<file path="config.mk">
export PLATFORM = ihp-sg13g2
export DESIGN_NAME = ad7606_par_responder
export DESIGN_NICKNAME = d
export VERILOG_FILES = /design/src/rtl/ad7606_par_responder.sv
export SDC_FILE = /design/constraint.sdc
export NUM_CORES = 1
export LEC_CHECK = 0
export BUFFER_PORTS_ARGS = -buffer_cell sg13g2_buf_2
export CORE_MARGIN = 22
export CORE_UTILIZATION = 30
export DETAILED_ROUTE_END_ITERATION = 6
export GPL_ROUTABILITY_DRIVEN = 0
export GPL_TIMING_DRIVEN = 1
export PLACE_DENSITY_LB_ADDON = 0.08
export SYNTH_ARGS = -nofsm -noshare
export SYNTH_HDL_FRONTEND = slang
export SYNTH_SLANG_ARGS = --single-unit
</file>
<file path="constraint.sdc">
create_clock -name sys_clk_i -period 1.95 [get_ports sys_clk_i]
set_input_delay 0.195 -clock sys_clk_i [delete_from_list [all_inputs] [get_ports sys_clk_i]]
set_output_delay 0.195 -clock sys_clk_i [all_outputs]
set_load 0.01 [all_outputs]
</file>
<file path="src/rtl/ad7606_par_responder.sv">
// AD7606 parallel-read ADC responder: latches 8 channels on CONVST, holds BUSY, serves CS/RD reads.
// Optional AD7606_TEST_PATTERN_EN replaces channel inputs with {conversion count, channel index}.
module ad7606_par_responder #(
  parameter int BUSY_CYCLES = 8,
  parameter int NUM_CH      = 8
) (
  input  logic        sys_clk_i,
  input  logic        rst_n_i,
  input  logic        convst_i,
  input  logic        cs_i,
  input  logic        rd_i,
  input  logic [15:0] ch1_data_i,
  input  logic [15:0] ch2_data_i,
  input  logic [15:0] ch3_data_i,
  input  logic [15:0] ch4_data_i,
  input  logic [15:0] ch5_data_i,
  input  logic [15:0] ch6_data_i,
  input  logic [15:0] ch7_data_i,
  input  logic [15:0] ch8_data_i,
  output logic        busy_o,
  output logic        frstdata_o,
  output logic [15:0] ad_data_o,
  output logic        ad_data_oe_o,
  output logic        overrun_o
);

  localparam int PTR_W = (NUM_CH > 1) ? $clog2(NUM_CH) : 1;
  localparam int CNT_W = 16;

  localparam logic [1:0] ST_IDLE  = 2'd0;
  localparam logic [1:0] ST_CONV  = 2'd1;
  localparam logic [1:0] ST_READY = 2'd2;

  logic [1:0]       state_reg, state_next;
  logic [CNT_W-1:0] busy_cnt_reg, busy_cnt_next;
  logic [PTR_W-1:0] ptr_reg, ptr_next;
  logic             busy_reg, busy_next;
  logic             overrun_reg, overrun_next;
  logic             convst_q_reg;
  logic             rd_q_reg;
  logic [15:0]      hold_reg;
  logic [15:0]      shadow_reg [NUM_CH];
  logic             load_en;
  logic             conv_edge;
  logic             rd_rise;
  logic             read_active;
  logic [15:0]      rd_data;

  assign conv_edge   = convst_i & ~convst_q_reg;
  assign rd_rise     = ~cs_i & rd_i & ~rd_q_reg;
  assign read_active = ~cs_i & ~rd_i;

  always_comb begin
    state_next    = state_reg;
    busy_cnt_next = busy_cnt_reg;
    ptr_next      = ptr_reg;
    busy_next     = busy_reg;
    overrun_next  = 1'b0;
    load_en       = 1'b0;
    case (state_reg)
      ST_IDLE: begin
        if (conv_edge) begin
          load_en       = 1'b1;
          busy_cnt_next = CNT_W'(BUSY_CYCLES - 1);
          busy_next     = 1'b1;
          state_next    = ST_CONV;
        end
      end
      ST_CONV: begin
        // A second CONVST while converting is flagged but otherwise ignored.
        if (conv_edge) begin
          overrun_next = 1'b1;
        end
        if (busy_cnt_reg == '0) begin
          state_next = ST_READY;
          ptr_next   = '0;
          busy_next  = 1'b0;
        end else begin
          busy_cnt_next = busy_cnt_reg - CNT_W'(1);
        end
      end
      ST_READY: begin
        if (conv_edge) begin
          load_en       = 1'b1;
          busy_cnt_next = CNT_W'(BUSY_CYCLES - 1);
          busy_next     = 1'b1;
          state_next    = ST_CONV;
        end else if (rd_rise) begin
          ptr_next = (ptr_reg == PTR_W'(NUM_CH - 1)) ? '0 : ptr_reg + PTR_W'(1);
        end
      end
      default: begin
        state_next = ST_IDLE;
        busy_next  = 1'b0;
      end
    endcase
  end

  always_ff @(posedge sys_clk_i or negedge rst_n_i) begin
    if (!rst_n_i) begin
      state_reg    <= ST_IDLE;
      busy_cnt_reg <= '0;
      ptr_reg      <= '0;
      busy_reg     <= 1'b0;
      overrun_reg  <= 1'b0;
      convst_q_reg <= 1'b0;
      rd_q_reg     <= 1'b1;
      hold_reg     <= '0;
    end else begin
      state_reg    <= state_next;
      busy_cnt_reg <= busy_cnt_next;
      ptr_reg      <= ptr_next;
      busy_reg     <= busy_next;
      overrun_reg  <= overrun_next;
      convst_q_reg <= convst_i;
      rd_q_reg     <= rd_i | cs_i;
      hold_reg     <= ad_data_o;
    end
  end

`ifdef AD7606_TEST_PATTERN_EN
  logic [11:0] conv_cnt_reg;

  always_ff @(posedge sys_clk_i or negedge rst_n_i) begin
    if (!rst_n_i) begin
      conv_cnt_reg <= '0;
    end else if (load_en) begin
      conv_cnt_reg <= conv_cnt_reg + 12'd1;
    end
  end

  generate
    for (genvar gi = 0; gi < NUM_CH; gi++) begin : g_shadow
      always_ff @(posedge sys_clk_i or negedge rst_n_i) begin
        if (!rst_n_i) begin
          shadow_reg[gi] <= '0;
        end else if (load_en) begin
          shadow_reg[gi] <= {conv_cnt_reg, 4'(gi)};
        end
      end
    end
  endgenerate
`else
  logic [16*8-1:0] ch_bus;

  assign ch_bus = {ch8_data_i, ch7_data_i, ch6_data_i, ch5_data_i,
                   ch4_data_i, ch3_data_i, ch2_data_i, ch1_data_i};

  generate
    for (genvar gi = 0; gi < NUM_CH; gi++) begin : g_shadow
      logic [15:0] ch_val;
      if (gi < 8) begin : g_live
        assign ch_val = ch_bus[16*gi +: 16];
      end else begin : g_none
        assign ch_val = '0;
      end
      always_ff @(posedge sys_clk_i or negedge rst_n_i) begin
        if (!rst_n_i) begin
          shadow_reg[gi] <= '0;
        end else if (load_en) begin
          shadow_reg[gi] <= ch_val;
        end
      end
    end
  endgenerate
`endif

  // Zero-latency bus: the pointer only moves on the RD rising edge, so data is stable while RD is low.
  assign rd_data      = (state_reg == ST_READY) ? shadow_reg[ptr_reg] : 16'h0000;
  assign ad_data_o    = read_active ? rd_data : hold_reg;
  assign ad_data_oe_o = read_active;
  assign frstdata_o   = ~cs_i & (state_reg == ST_READY) & (ptr_reg == '0);
  assign busy_o       = busy_reg;
  assign overrun_o    = overrun_reg;

endmodule

</file>
==> results.cfg, run 1 <==
[outcome]
status = finished with violations
violations = max-fanout violations

[routing]
drtAntennaViolNets = 0
wirelength_mm = 34.0
dr.first_iter.drc_count = 196
drt_drc_violations_left = 0
drtPass1Iterations = 4
viasPerCell = 5.84
vias = 6083
wl_per_cell_um = 32.6

[clock_tree]
clk_latency_ps = 370
cts.sinks = 168
cts_tree = done
numCtsBuffers = 49
clockBufferDepth = 3
cts_max_level = 5
clk_pin_slew_ps = 30
clockRootBuffer = buf_8

[yosys]
synth.avg_cell_area_um2 = 20.6
synth_top_area_share_pct = 58.1
synth_fp_nets = 820
yosysWarnings = 1
ys_seq_area_share_pct = 58.1
synth-seq-cells = 168
synth_ff_type = dfrbpq_1
synthTopCellsByArea = dfrbpq_1 (58%), mux2_1 (19%), nand3_1 (4.5%), nand2_1 (3.8%), nand2b_1 (3.6%)
syn_inst = 687
syn_area_um2 = 14200
post-synth-top-area-cell = dfrbpq_1
synth.distinct_cells = 30

[die]
nWellTaps = 0
die_y_um = 261
fp.dieArea_um2 = 68300
io_pins = 153
core_um2 = 46700
start_util_pct = 30.3
die_w_um = 261
num_rows = 57

[finish]
n_antenna_cell = 0
largest_reg_flops = 128
final_nets = 1169
fillers = 2808
drive_above_1_share_pct = 22.7
mostFrequentLayoutCell = buf_2
seqCellArea_um2 = 8230
area.growth.synth_to_final_pct = 34.5
multiInputGateArea_um2 = 5520
final_cell_mix = buf_2 (171), dfrbpq_1 (167), mux2_1 (146)

[sta]
setup_violations = 0
hold_violations = 0
fin_worst_skew_ps = 7.52
worstMarginPinSlew_ps = 541
slew_headroom_pct = 78.4
slew_viol_final = 0
drv_fanout = 1
period_share_pct = 89.7
max_freq_mhz = 572
grt_setup_unrepaired = no
tns_ps = 0
final.min_clock_period_ps = 1750

[worst_setup_path]
worst_setup_path_end_kind = output pin
arrival_ps = 1550
critPathLaunchType = flip-flop
crit_required_ps = 1750
crit_type = flip-flop to output pin
crit_fanout = 8

[hold_path]
min_path_type = input pin to flip-flop

[power]
finalPower_mw = 13.5
switching_share_pct = 21.5
p_switching_mw = 2.90
power.density_nw_per_um2 = 706
share_comb_of_total_power_pct = 19.2
pwr-share-clk_pct = 26.7
pwr-share-seq_pct = 54.1
p_int_mw = 10.6
p_leak_nw = 1880
peakVddDrop_mv = 9.58

[global_route]
grtUsageTotal_pct = 6.62
grt_pass1_vias = 6922
grt_pass1_wl_mm = 50.5
grt_antenna_before_repair = 0
grt_max_degree = 17
overflow = 0

[placement]
dpl.hpwl_mm = 27.1
io_buffers = 152

[flow_run]
drv_cap = 0
-- critical path, cell delays in order, from the launching register on --
cell,delay [ps]
dfrbpq_1,250
nand2b_1,230
nor2_2,180
buf_2,120
buf_1,90
o21ai_1,60
o21ai_1,130
buf_2,130
-- synth_stat cells (all sizes together) (3+ instances only) --
master and instances:
nand2b 56, a21oi 9, inv 7, or2 3, or4 5, nand3 71
nor3 4, nor2b 5, o21ai 50, nand2 75, buf 46, and2 6
nor2 16, dfrbpq 168, nor4 8, mux2 146
-- logic make-up (layout without fill, tap and decap cells) --
kind of cell              Yosys count  count (layout)  share of synthesized area (%)
AOI/OAI and AO/OA                  65              65                           4.36
buffers and inverters              53             408                           3.00
muxes                             146             146                           18.7
and+or+nand+nor                   254             254                           15.7
DFF                               168             168                           58.1
xor gates and xnor gates            1               1                          0.102
-- repair_timing --
item                       in CTS  in global routing
resized for setup               0                 11
hold buffers                   72                 17
setup buffers                   0                  7
setup endpoints to repair       0                 14
hold endpoints to repair       73                 17
-- path summary, 6_finish.rpt --
path | end | from | slack (ps) | cells after the start
worst min-delay path | shadow_reg[2] | ch8_data_i[2] | 20 | 2
max in group asynchronous | shadow_reg[97] | rst_n_i | 1210 | 4
worst max register to register | shadow_reg[102] | convst_q_reg | 410 | 5
worst max-delay path | ad_data_o[1] | state_reg[0] | 200 | 7
min in group asynchronous | shadow_reg[45] | rst_n_i | 240 | 2
worst min register to register | hold_reg[12] | hold_reg[12] | 300 | 2
-- metal layers --
metal	GRT usage [%]	vias to the layer above	wire length [um]
Metal1	-	3238	-
Metal2	14.2	2817	16300
Metal3	12.4	28	17600
Metal4	0	0	135
Metal5	0	-	0
-- per-stage QoR --
step | setup slack (ps) | std cells | hold slack (ps) | util, % | area (um2)
finish | 200 | 1042 | 22.3 | 40.8 | 19100
global route | 19.2 | 1042 | 0.742 | 40.8 | 19100
CTS | 1.63 | 1018 | 0.114 | 40.0 | 18700
detailed placement | 304 | 889 | 289 | 34.2 | 16000
global placement | 340 | 889 | 283 | 34.2 | 16000
floorplan | 832 | 687 | 227 | - | 14200
-- cell type report --
type,instances,area share (%)
flip-flops and latches,168,43.2
clock buffers,49,7.90
multi-input cells,466,29.0
inverters,7,0.200
clock inverters,8,0.229
repair buffers,344,19.5
-- power by group through the flow --
| stage | registers, mW | clock network (mW) | logic (mW) |
|---|---|---|---|
| 6_report | 7.28 | 3.59 | 2.59 |
| 5_1_grt | 7.43 | 3.79 | 2.92 |
| 4_1_cts | 7.31 | 3.63 | 2.61 |
| 3_5_place_dp | 7.35 | 0 | 2.48 |
| 3_3_place_gp | 7.34 | 0 | 2.45 |
| 2_1_floorplan | 7.06 | 0 | 1.83 |
No activity file was read; power rests on OpenSTA's default activity.
==> run 2: changes to the inputs <==
Settings changed: ABC_AREA from default to 1, CELL_PAD_IN_SITES_DETAIL_PLACEMENT from default to 0, CELL_PAD_IN_SITES_GLOBAL_PLACEMENT from default to 1.
==> results.cfg, run 2 <==
[outcome]
status = finished with violations
violations = max-fanout violations

[worst_setup_path]
worst_setup_path_end_kind = output pin
worstReg2RegEnd = busy_cnt_reg[1]
endpoint = ad_data_o[12]
crit_fanout = 8
crit_top_cell = nand2_1
slowest_stage = dfrbpq_1
cp_cell_sequence = inv_1, nor2_1, buf_4, buf_1, nand2_1, nand3_1, nand2_1, o21ai_1, buf_2
rrSetupSlack_ps = 220
crit_required_ps = 1750
slowest_delay_ps = 230
critPathLaunchType = flip-flop
r2r_cells = 12
timing.rr.start = busy_cnt_reg[0]
arrival_ps = 1610
worstSetupStartpoint = ptr_reg[0]
crit_type = flip-flop to output pin

[sta]
hold_violations = 0
period_share_pct = 92.3
fin_worst_skew_ps = 6.17
setup_violations = 0
slew_viol_final = 0
drv_fanout = 1
worstMarginPinSlew_ps = 287
max_freq_mhz = 555
whs_ps = 24.8
timing.final.ws_setup_ps = 149
slew_headroom_pct = 88.5
final.min_clock_period_ps = 1800

[routing]
dr_wl_metal4_um = 184
top_layer = Metal4
viasPerCell = 5.85
dr.first_iter.drc_count = 225
drt_drc_violations_left = 0
drtAntennaViolNets = 0
drtPass1Iterations = 4
wl_metal2_mm = 17.4
wirelength_mm = 33.4
routed-wl-metal3_mm = 15.8
vias = 5881
wl_per_cell_um = 33.2

[die]
io_pins = 153
num_rows = 56
die_y_um = 257
die_w_um = 257
fp.dieArea_um2 = 66000
nWellTaps = 0
start_util_pct = 30.2
core_um2 = 45000

[hold_path]
hold_depth = 2
hp-start = ch1_data_i[14]
min_path_type = input pin to flip-flop

[finish]
mostFrequentLayoutCell = buf_2
drive_above_1_share_pct = 26.1
n_antenna_cell = 0
final_cell_mix = buf_2 (174), dfrbpq_1 (168), mux2_1 (128)
seqCellArea_um2 = 8230
utilization_pct = 41.4
final_cells = 1005
area.growth.synth_to_final_pct = 37.2
fillers = 2706
final_nets = 1132
multiInputGateArea_um2 = 4910
largest_reg_flops = 128

[yosys]
synthTopCellsByArea = dfrbpq_1 (61%), mux2_1 (17%), a22oi_1 (3.8%), nand2_1 (3.3%), nand3_1 (3.1%)
synth_fp_nets = 775
synth.avg_cell_area_um2 = 21.2
post-synth-top-area-cell = dfrbpq_1
syn_area_um2 = 13600
post-synth-top-count-cell = dfrbpq_1
synth_top_area_share_pct = 60.6
syn_inst = 642
synthTopCellsByCount = dfrbpq_1 (168), mux2_1 (128), nand2_1 (62), a22oi_1 (48), nand3_1 (47)
ys_seq_area_share_pct = 60.6
synth-seq-cells = 168
synth.distinct_cells = 22
yosysWarnings = 1
synth_ff_type = dfrbpq_1

[clock_tree]
cts.sinks = 168
clockBufferDepth = 3
cts_max_level = 5
clk_latency_ps = 370
cts_tree = done
clockRootBuffer = buf_8
clk_pin_slew_ps = 30
numCtsBuffers = 49

[global_route]
grtUsageTotal_pct = 6.70
overflow = 0
grt_antenna_before_repair = 0
grt_pass1_wl_mm = 49.2
grt_pass1_vias = 6651
grt_max_degree = 17

[placement]
pre_cts_slack_ps = 185
dpl.hpwl_mm = 26.1
io_buffers = 152
dp.cells = 849

[power]
power.density_nw_per_um2 = 695
finalPower_mw = 13.0
peakVddDrop_mv = 12.3
p_leak_nw = 1800

[flow_run]
drv_cap = 0
[run 2: cell count changes after synthesis, sizes merged, moves of 6 or more]
cell / previous run / this run
nand2b: 56 / 2
a22oi: 2 / 48
nand3: 71 / 47
a21oi: 9 / 31
o21ai: 50 / 29
inv: 7 / 27
mux2: 146 / 128
and3: 1 / 11
nor4: 8 / 0
nand2: 75 / 81
[run 2: worst max-delay path: cells and delay by family, from the launching register on]
kind | cells | cell delay [ps]
buf+inv | 4 | 500
compound gates | 1 | 150
simple gates | 4 | 340
flops | 1 | 230
[run 2: cell type report]
type,count,share of cell area (%)
Multi-Input combinational cell,406,26.3
Inverter,27,0.827
Clock inverter,8,0.233
Timing Repair Buffer,347,20.4
Sequential cell,168,44.1
Clock buffer,49,8.06
[run 2: what timing repair did]
item	in CTS	in global routing
resized for setup	2	15
pin swaps	0	5
hold buffers	75	18
setup buffers	0	6
gates cloned	0	0
endpoints found under the hold margin	75	18
endpoints found under the setup margin	3	21
[run 2: per-layer routing]
metal,GRT usage [%],up-vias
Metal5,0,-
Metal2,15.9,2720
Metal1,-,3136
Metal3,11.3,25
Metal4,0.0333,0
[run 2: report_power, final]
group          switching, mW  internal (mW)
logic                  0.917           1.27
registers              0.532           6.67
clock network           1.13           2.44
[run 2: worst min-delay path by stage]
stage                             to  slack, ps
floorplan               convst_q_reg        230
global placement    busy_cnt_reg[15]        290
detailed placement  busy_cnt_reg[15]        290
CTS                   shadow_reg[95]        0.2
global route         shadow_reg[116]       -0.1
finish               shadow_reg[126]         20
[run 2: cell families after synthesis]
kind of cell,synth area share (%)
compound gates,7.88
flops,60.6
simple gates,11.1
mux,17.1
buf+inv,3.40
[run 2: stage by stage]
step / TNS, ps / area, um2
after CTS: 0 / 18300
final: 0 / 18700
after detailed placement: 0 / 15500
after global placement: 0 / 15500
after global routing: -88.2 / 18700
after floorplan: 0 / 13600
==> run 3: changes to the inputs <==
Settings changed: MAX_ROUTING_LAYER from default to Metal4.
==> results.cfg, run 3 (synthesis results as in run 2) <==
[outcome]
status = finished with violations
violations = max-fanout violations

[finish]
fillers = 2708
largest_reg_flops = 128
area.growth.synth_to_final_pct = 37.1
mostFrequentLayoutCell = buf_2
final_cell_mix = buf_2 (176), dfrbpq_1 (168), mux2_1 (128)
drive_above_1_share_pct = 26.0
final_nets = 1132
n_antenna_cell = 0
final_cells = 1005

[die]
num_rows = 56
start_util_pct = 30.2
die_w_um = 257
fp.dieArea_um2 = 66000
io_pins = 153
nWellTaps = 0
core_um2 = 45000
die_y_um = 257

[sta]
fin_worst_skew_ps = 7.22
max_freq_mhz = 546
setup_violations = 0
timing.final.ws_setup_ps = 119
slew_viol_final = 0
worstMarginPinSlew_ps = 293
period_share_pct = 93.9
slew_headroom_pct = 88.3
grt_setup_unrepaired = yes
hold_violations = 0
final.min_clock_period_ps = 1830
drv_fanout = 1

[clock_tree]
cts_tree = done
clockBufferDepth = 3
cts.sinks = 168
clockRootBuffer = buf_8
numCtsBuffers = 49
clk_pin_slew_ps = 30
cts_max_level = 5
clk_latency_ps = 370

[power]
finalPower_mw = 13.0
power.density_nw_per_um2 = 695
p_leak_nw = 1800
peakVddDrop_mv = 12.3

[worst_setup_path]
crit_required_ps = 1750
arrival_ps = 1640
crit_type = flip-flop to output pin
critPathLaunchType = flip-flop
timing.rr.start = busy_cnt_reg[0]
worstReg2RegEnd = busy_cnt_reg[1]
crit_fanout = 8
r2r_cells = 12
worst_setup_path_end_kind = output pin
rrSetupSlack_ps = 220

[global_route]
grt_antenna_before_repair = 0
grt_pass1_vias = 6688
grt_max_degree = 17
grtUsageTotal_pct = 9.27
grt_pass1_wl_mm = 49.3
overflow = 0

[routing]
drtAntennaViolNets = 0
drt_drc_violations_left = 0
wirelength_mm = 33.3
drtPass1Iterations = 4
routed-wl-metal3_mm = 15.8
wl_per_cell_um = 33.1
wl_metal2_mm = 17.2
dr.first_iter.drc_count = 204
vias = 5916
dr_wl_metal4_um = 245
viasPerCell = 5.89

[hold_path]
min_path_type = input pin to flip-flop
hold_depth = 2
hp-start = ch1_data_i[14]
min_to = shadow_reg[126]

[placement]
io_buffers = 152
dpl.hpwl_mm = 26.1
dp.cells = 849
pre_cts_slack_ps = 185

[flow_run]
drv_cap = 0
==> run 3: cell types whose count changed in the layout (fill, tap and decap cells not counted) <==
| cell | previous run | this run |
|---|---|---|
| buf_1 | 68 | 69 |
| buf_4 | 9 | 6 |
| buf_2 | 174 | 176 |
==> run 3: report_power, final <==
group	switching, mW	internal, mW
combinational	0.912	1.27
clock	1.13	2.44
sequential	0.534	6.67
==> run 3: repair_timing <==
item,in CTS,in global routing
gates resized for setup,2,11
endpoints found under the setup margin,3,22
hold buffers,75,18
setup buffers,0,6
endpoints found under the hold margin,75,18
pin swaps,0,5
==> run 3: worst max-delay path, cell delays in order (launching register included) <==
cell,delay (ps)
dfrbpq_1,230
inv_1,70
nor2_1,120
buf_1,150
buf_2,160
a22oi_1,110
and3_1,140
o21ai_1,100
buf_2,110
buf_2,90
==> run 3: per-stage QoR <==
| stage | cell area [um2] | hold slack (ps) | utilization (%) | setup TNS (ps) |
|---|---|---|---|---|
| finish | 18600 | 27.2 | 41.4 | 0 |
| global route | 18600 | 0.122 | 41.4 | -136 |
| CTS | 18300 | 0.186 | 40.6 | 0 |
| detailed placement | 15500 | 287 | 34.4 | 0 |
| global placement | 15500 | 290 | 34.4 | 0 |
| floorplan | 13600 | 227 | - | 0 |
==> run 3: worst max-delay path by stage <==
stage	from	to	slack, ps	depth (start not counted)
after CTS	ptr_reg[0]	ad_data_o[2]	10	8
final	ptr_reg[0]	ad_data_o[2]	120	9
after global routing	busy_cnt_reg[0]	busy_cnt_reg[0]	-40	12
after global placement	busy_cnt_reg[0]	busy_cnt_reg[1]	250	11
after floorplan	busy_cnt_reg[0]	busy_cnt_reg[9]	480	11
after detailed placement	busy_cnt_reg[0]	busy_cnt_reg[0]	190	11
==> run 3: cell type report <==
class,instances,area [um2],area share [%]
clock buffer,49,1500,8.07
clock inverter,8,43.5,0.234
sequential,168,8230,44.2
multi-input combinational,406,4910,26.3
inverter,27,154,0.828
timing repair buffer,347,3800,20.4
==> run 3: routing by layer <==
layer	track usage (%)	part of all wire (%)
Metal5	-	0
Metal4	0.0333	0.74
Metal3	11.4	48
Metal2	15.8	52
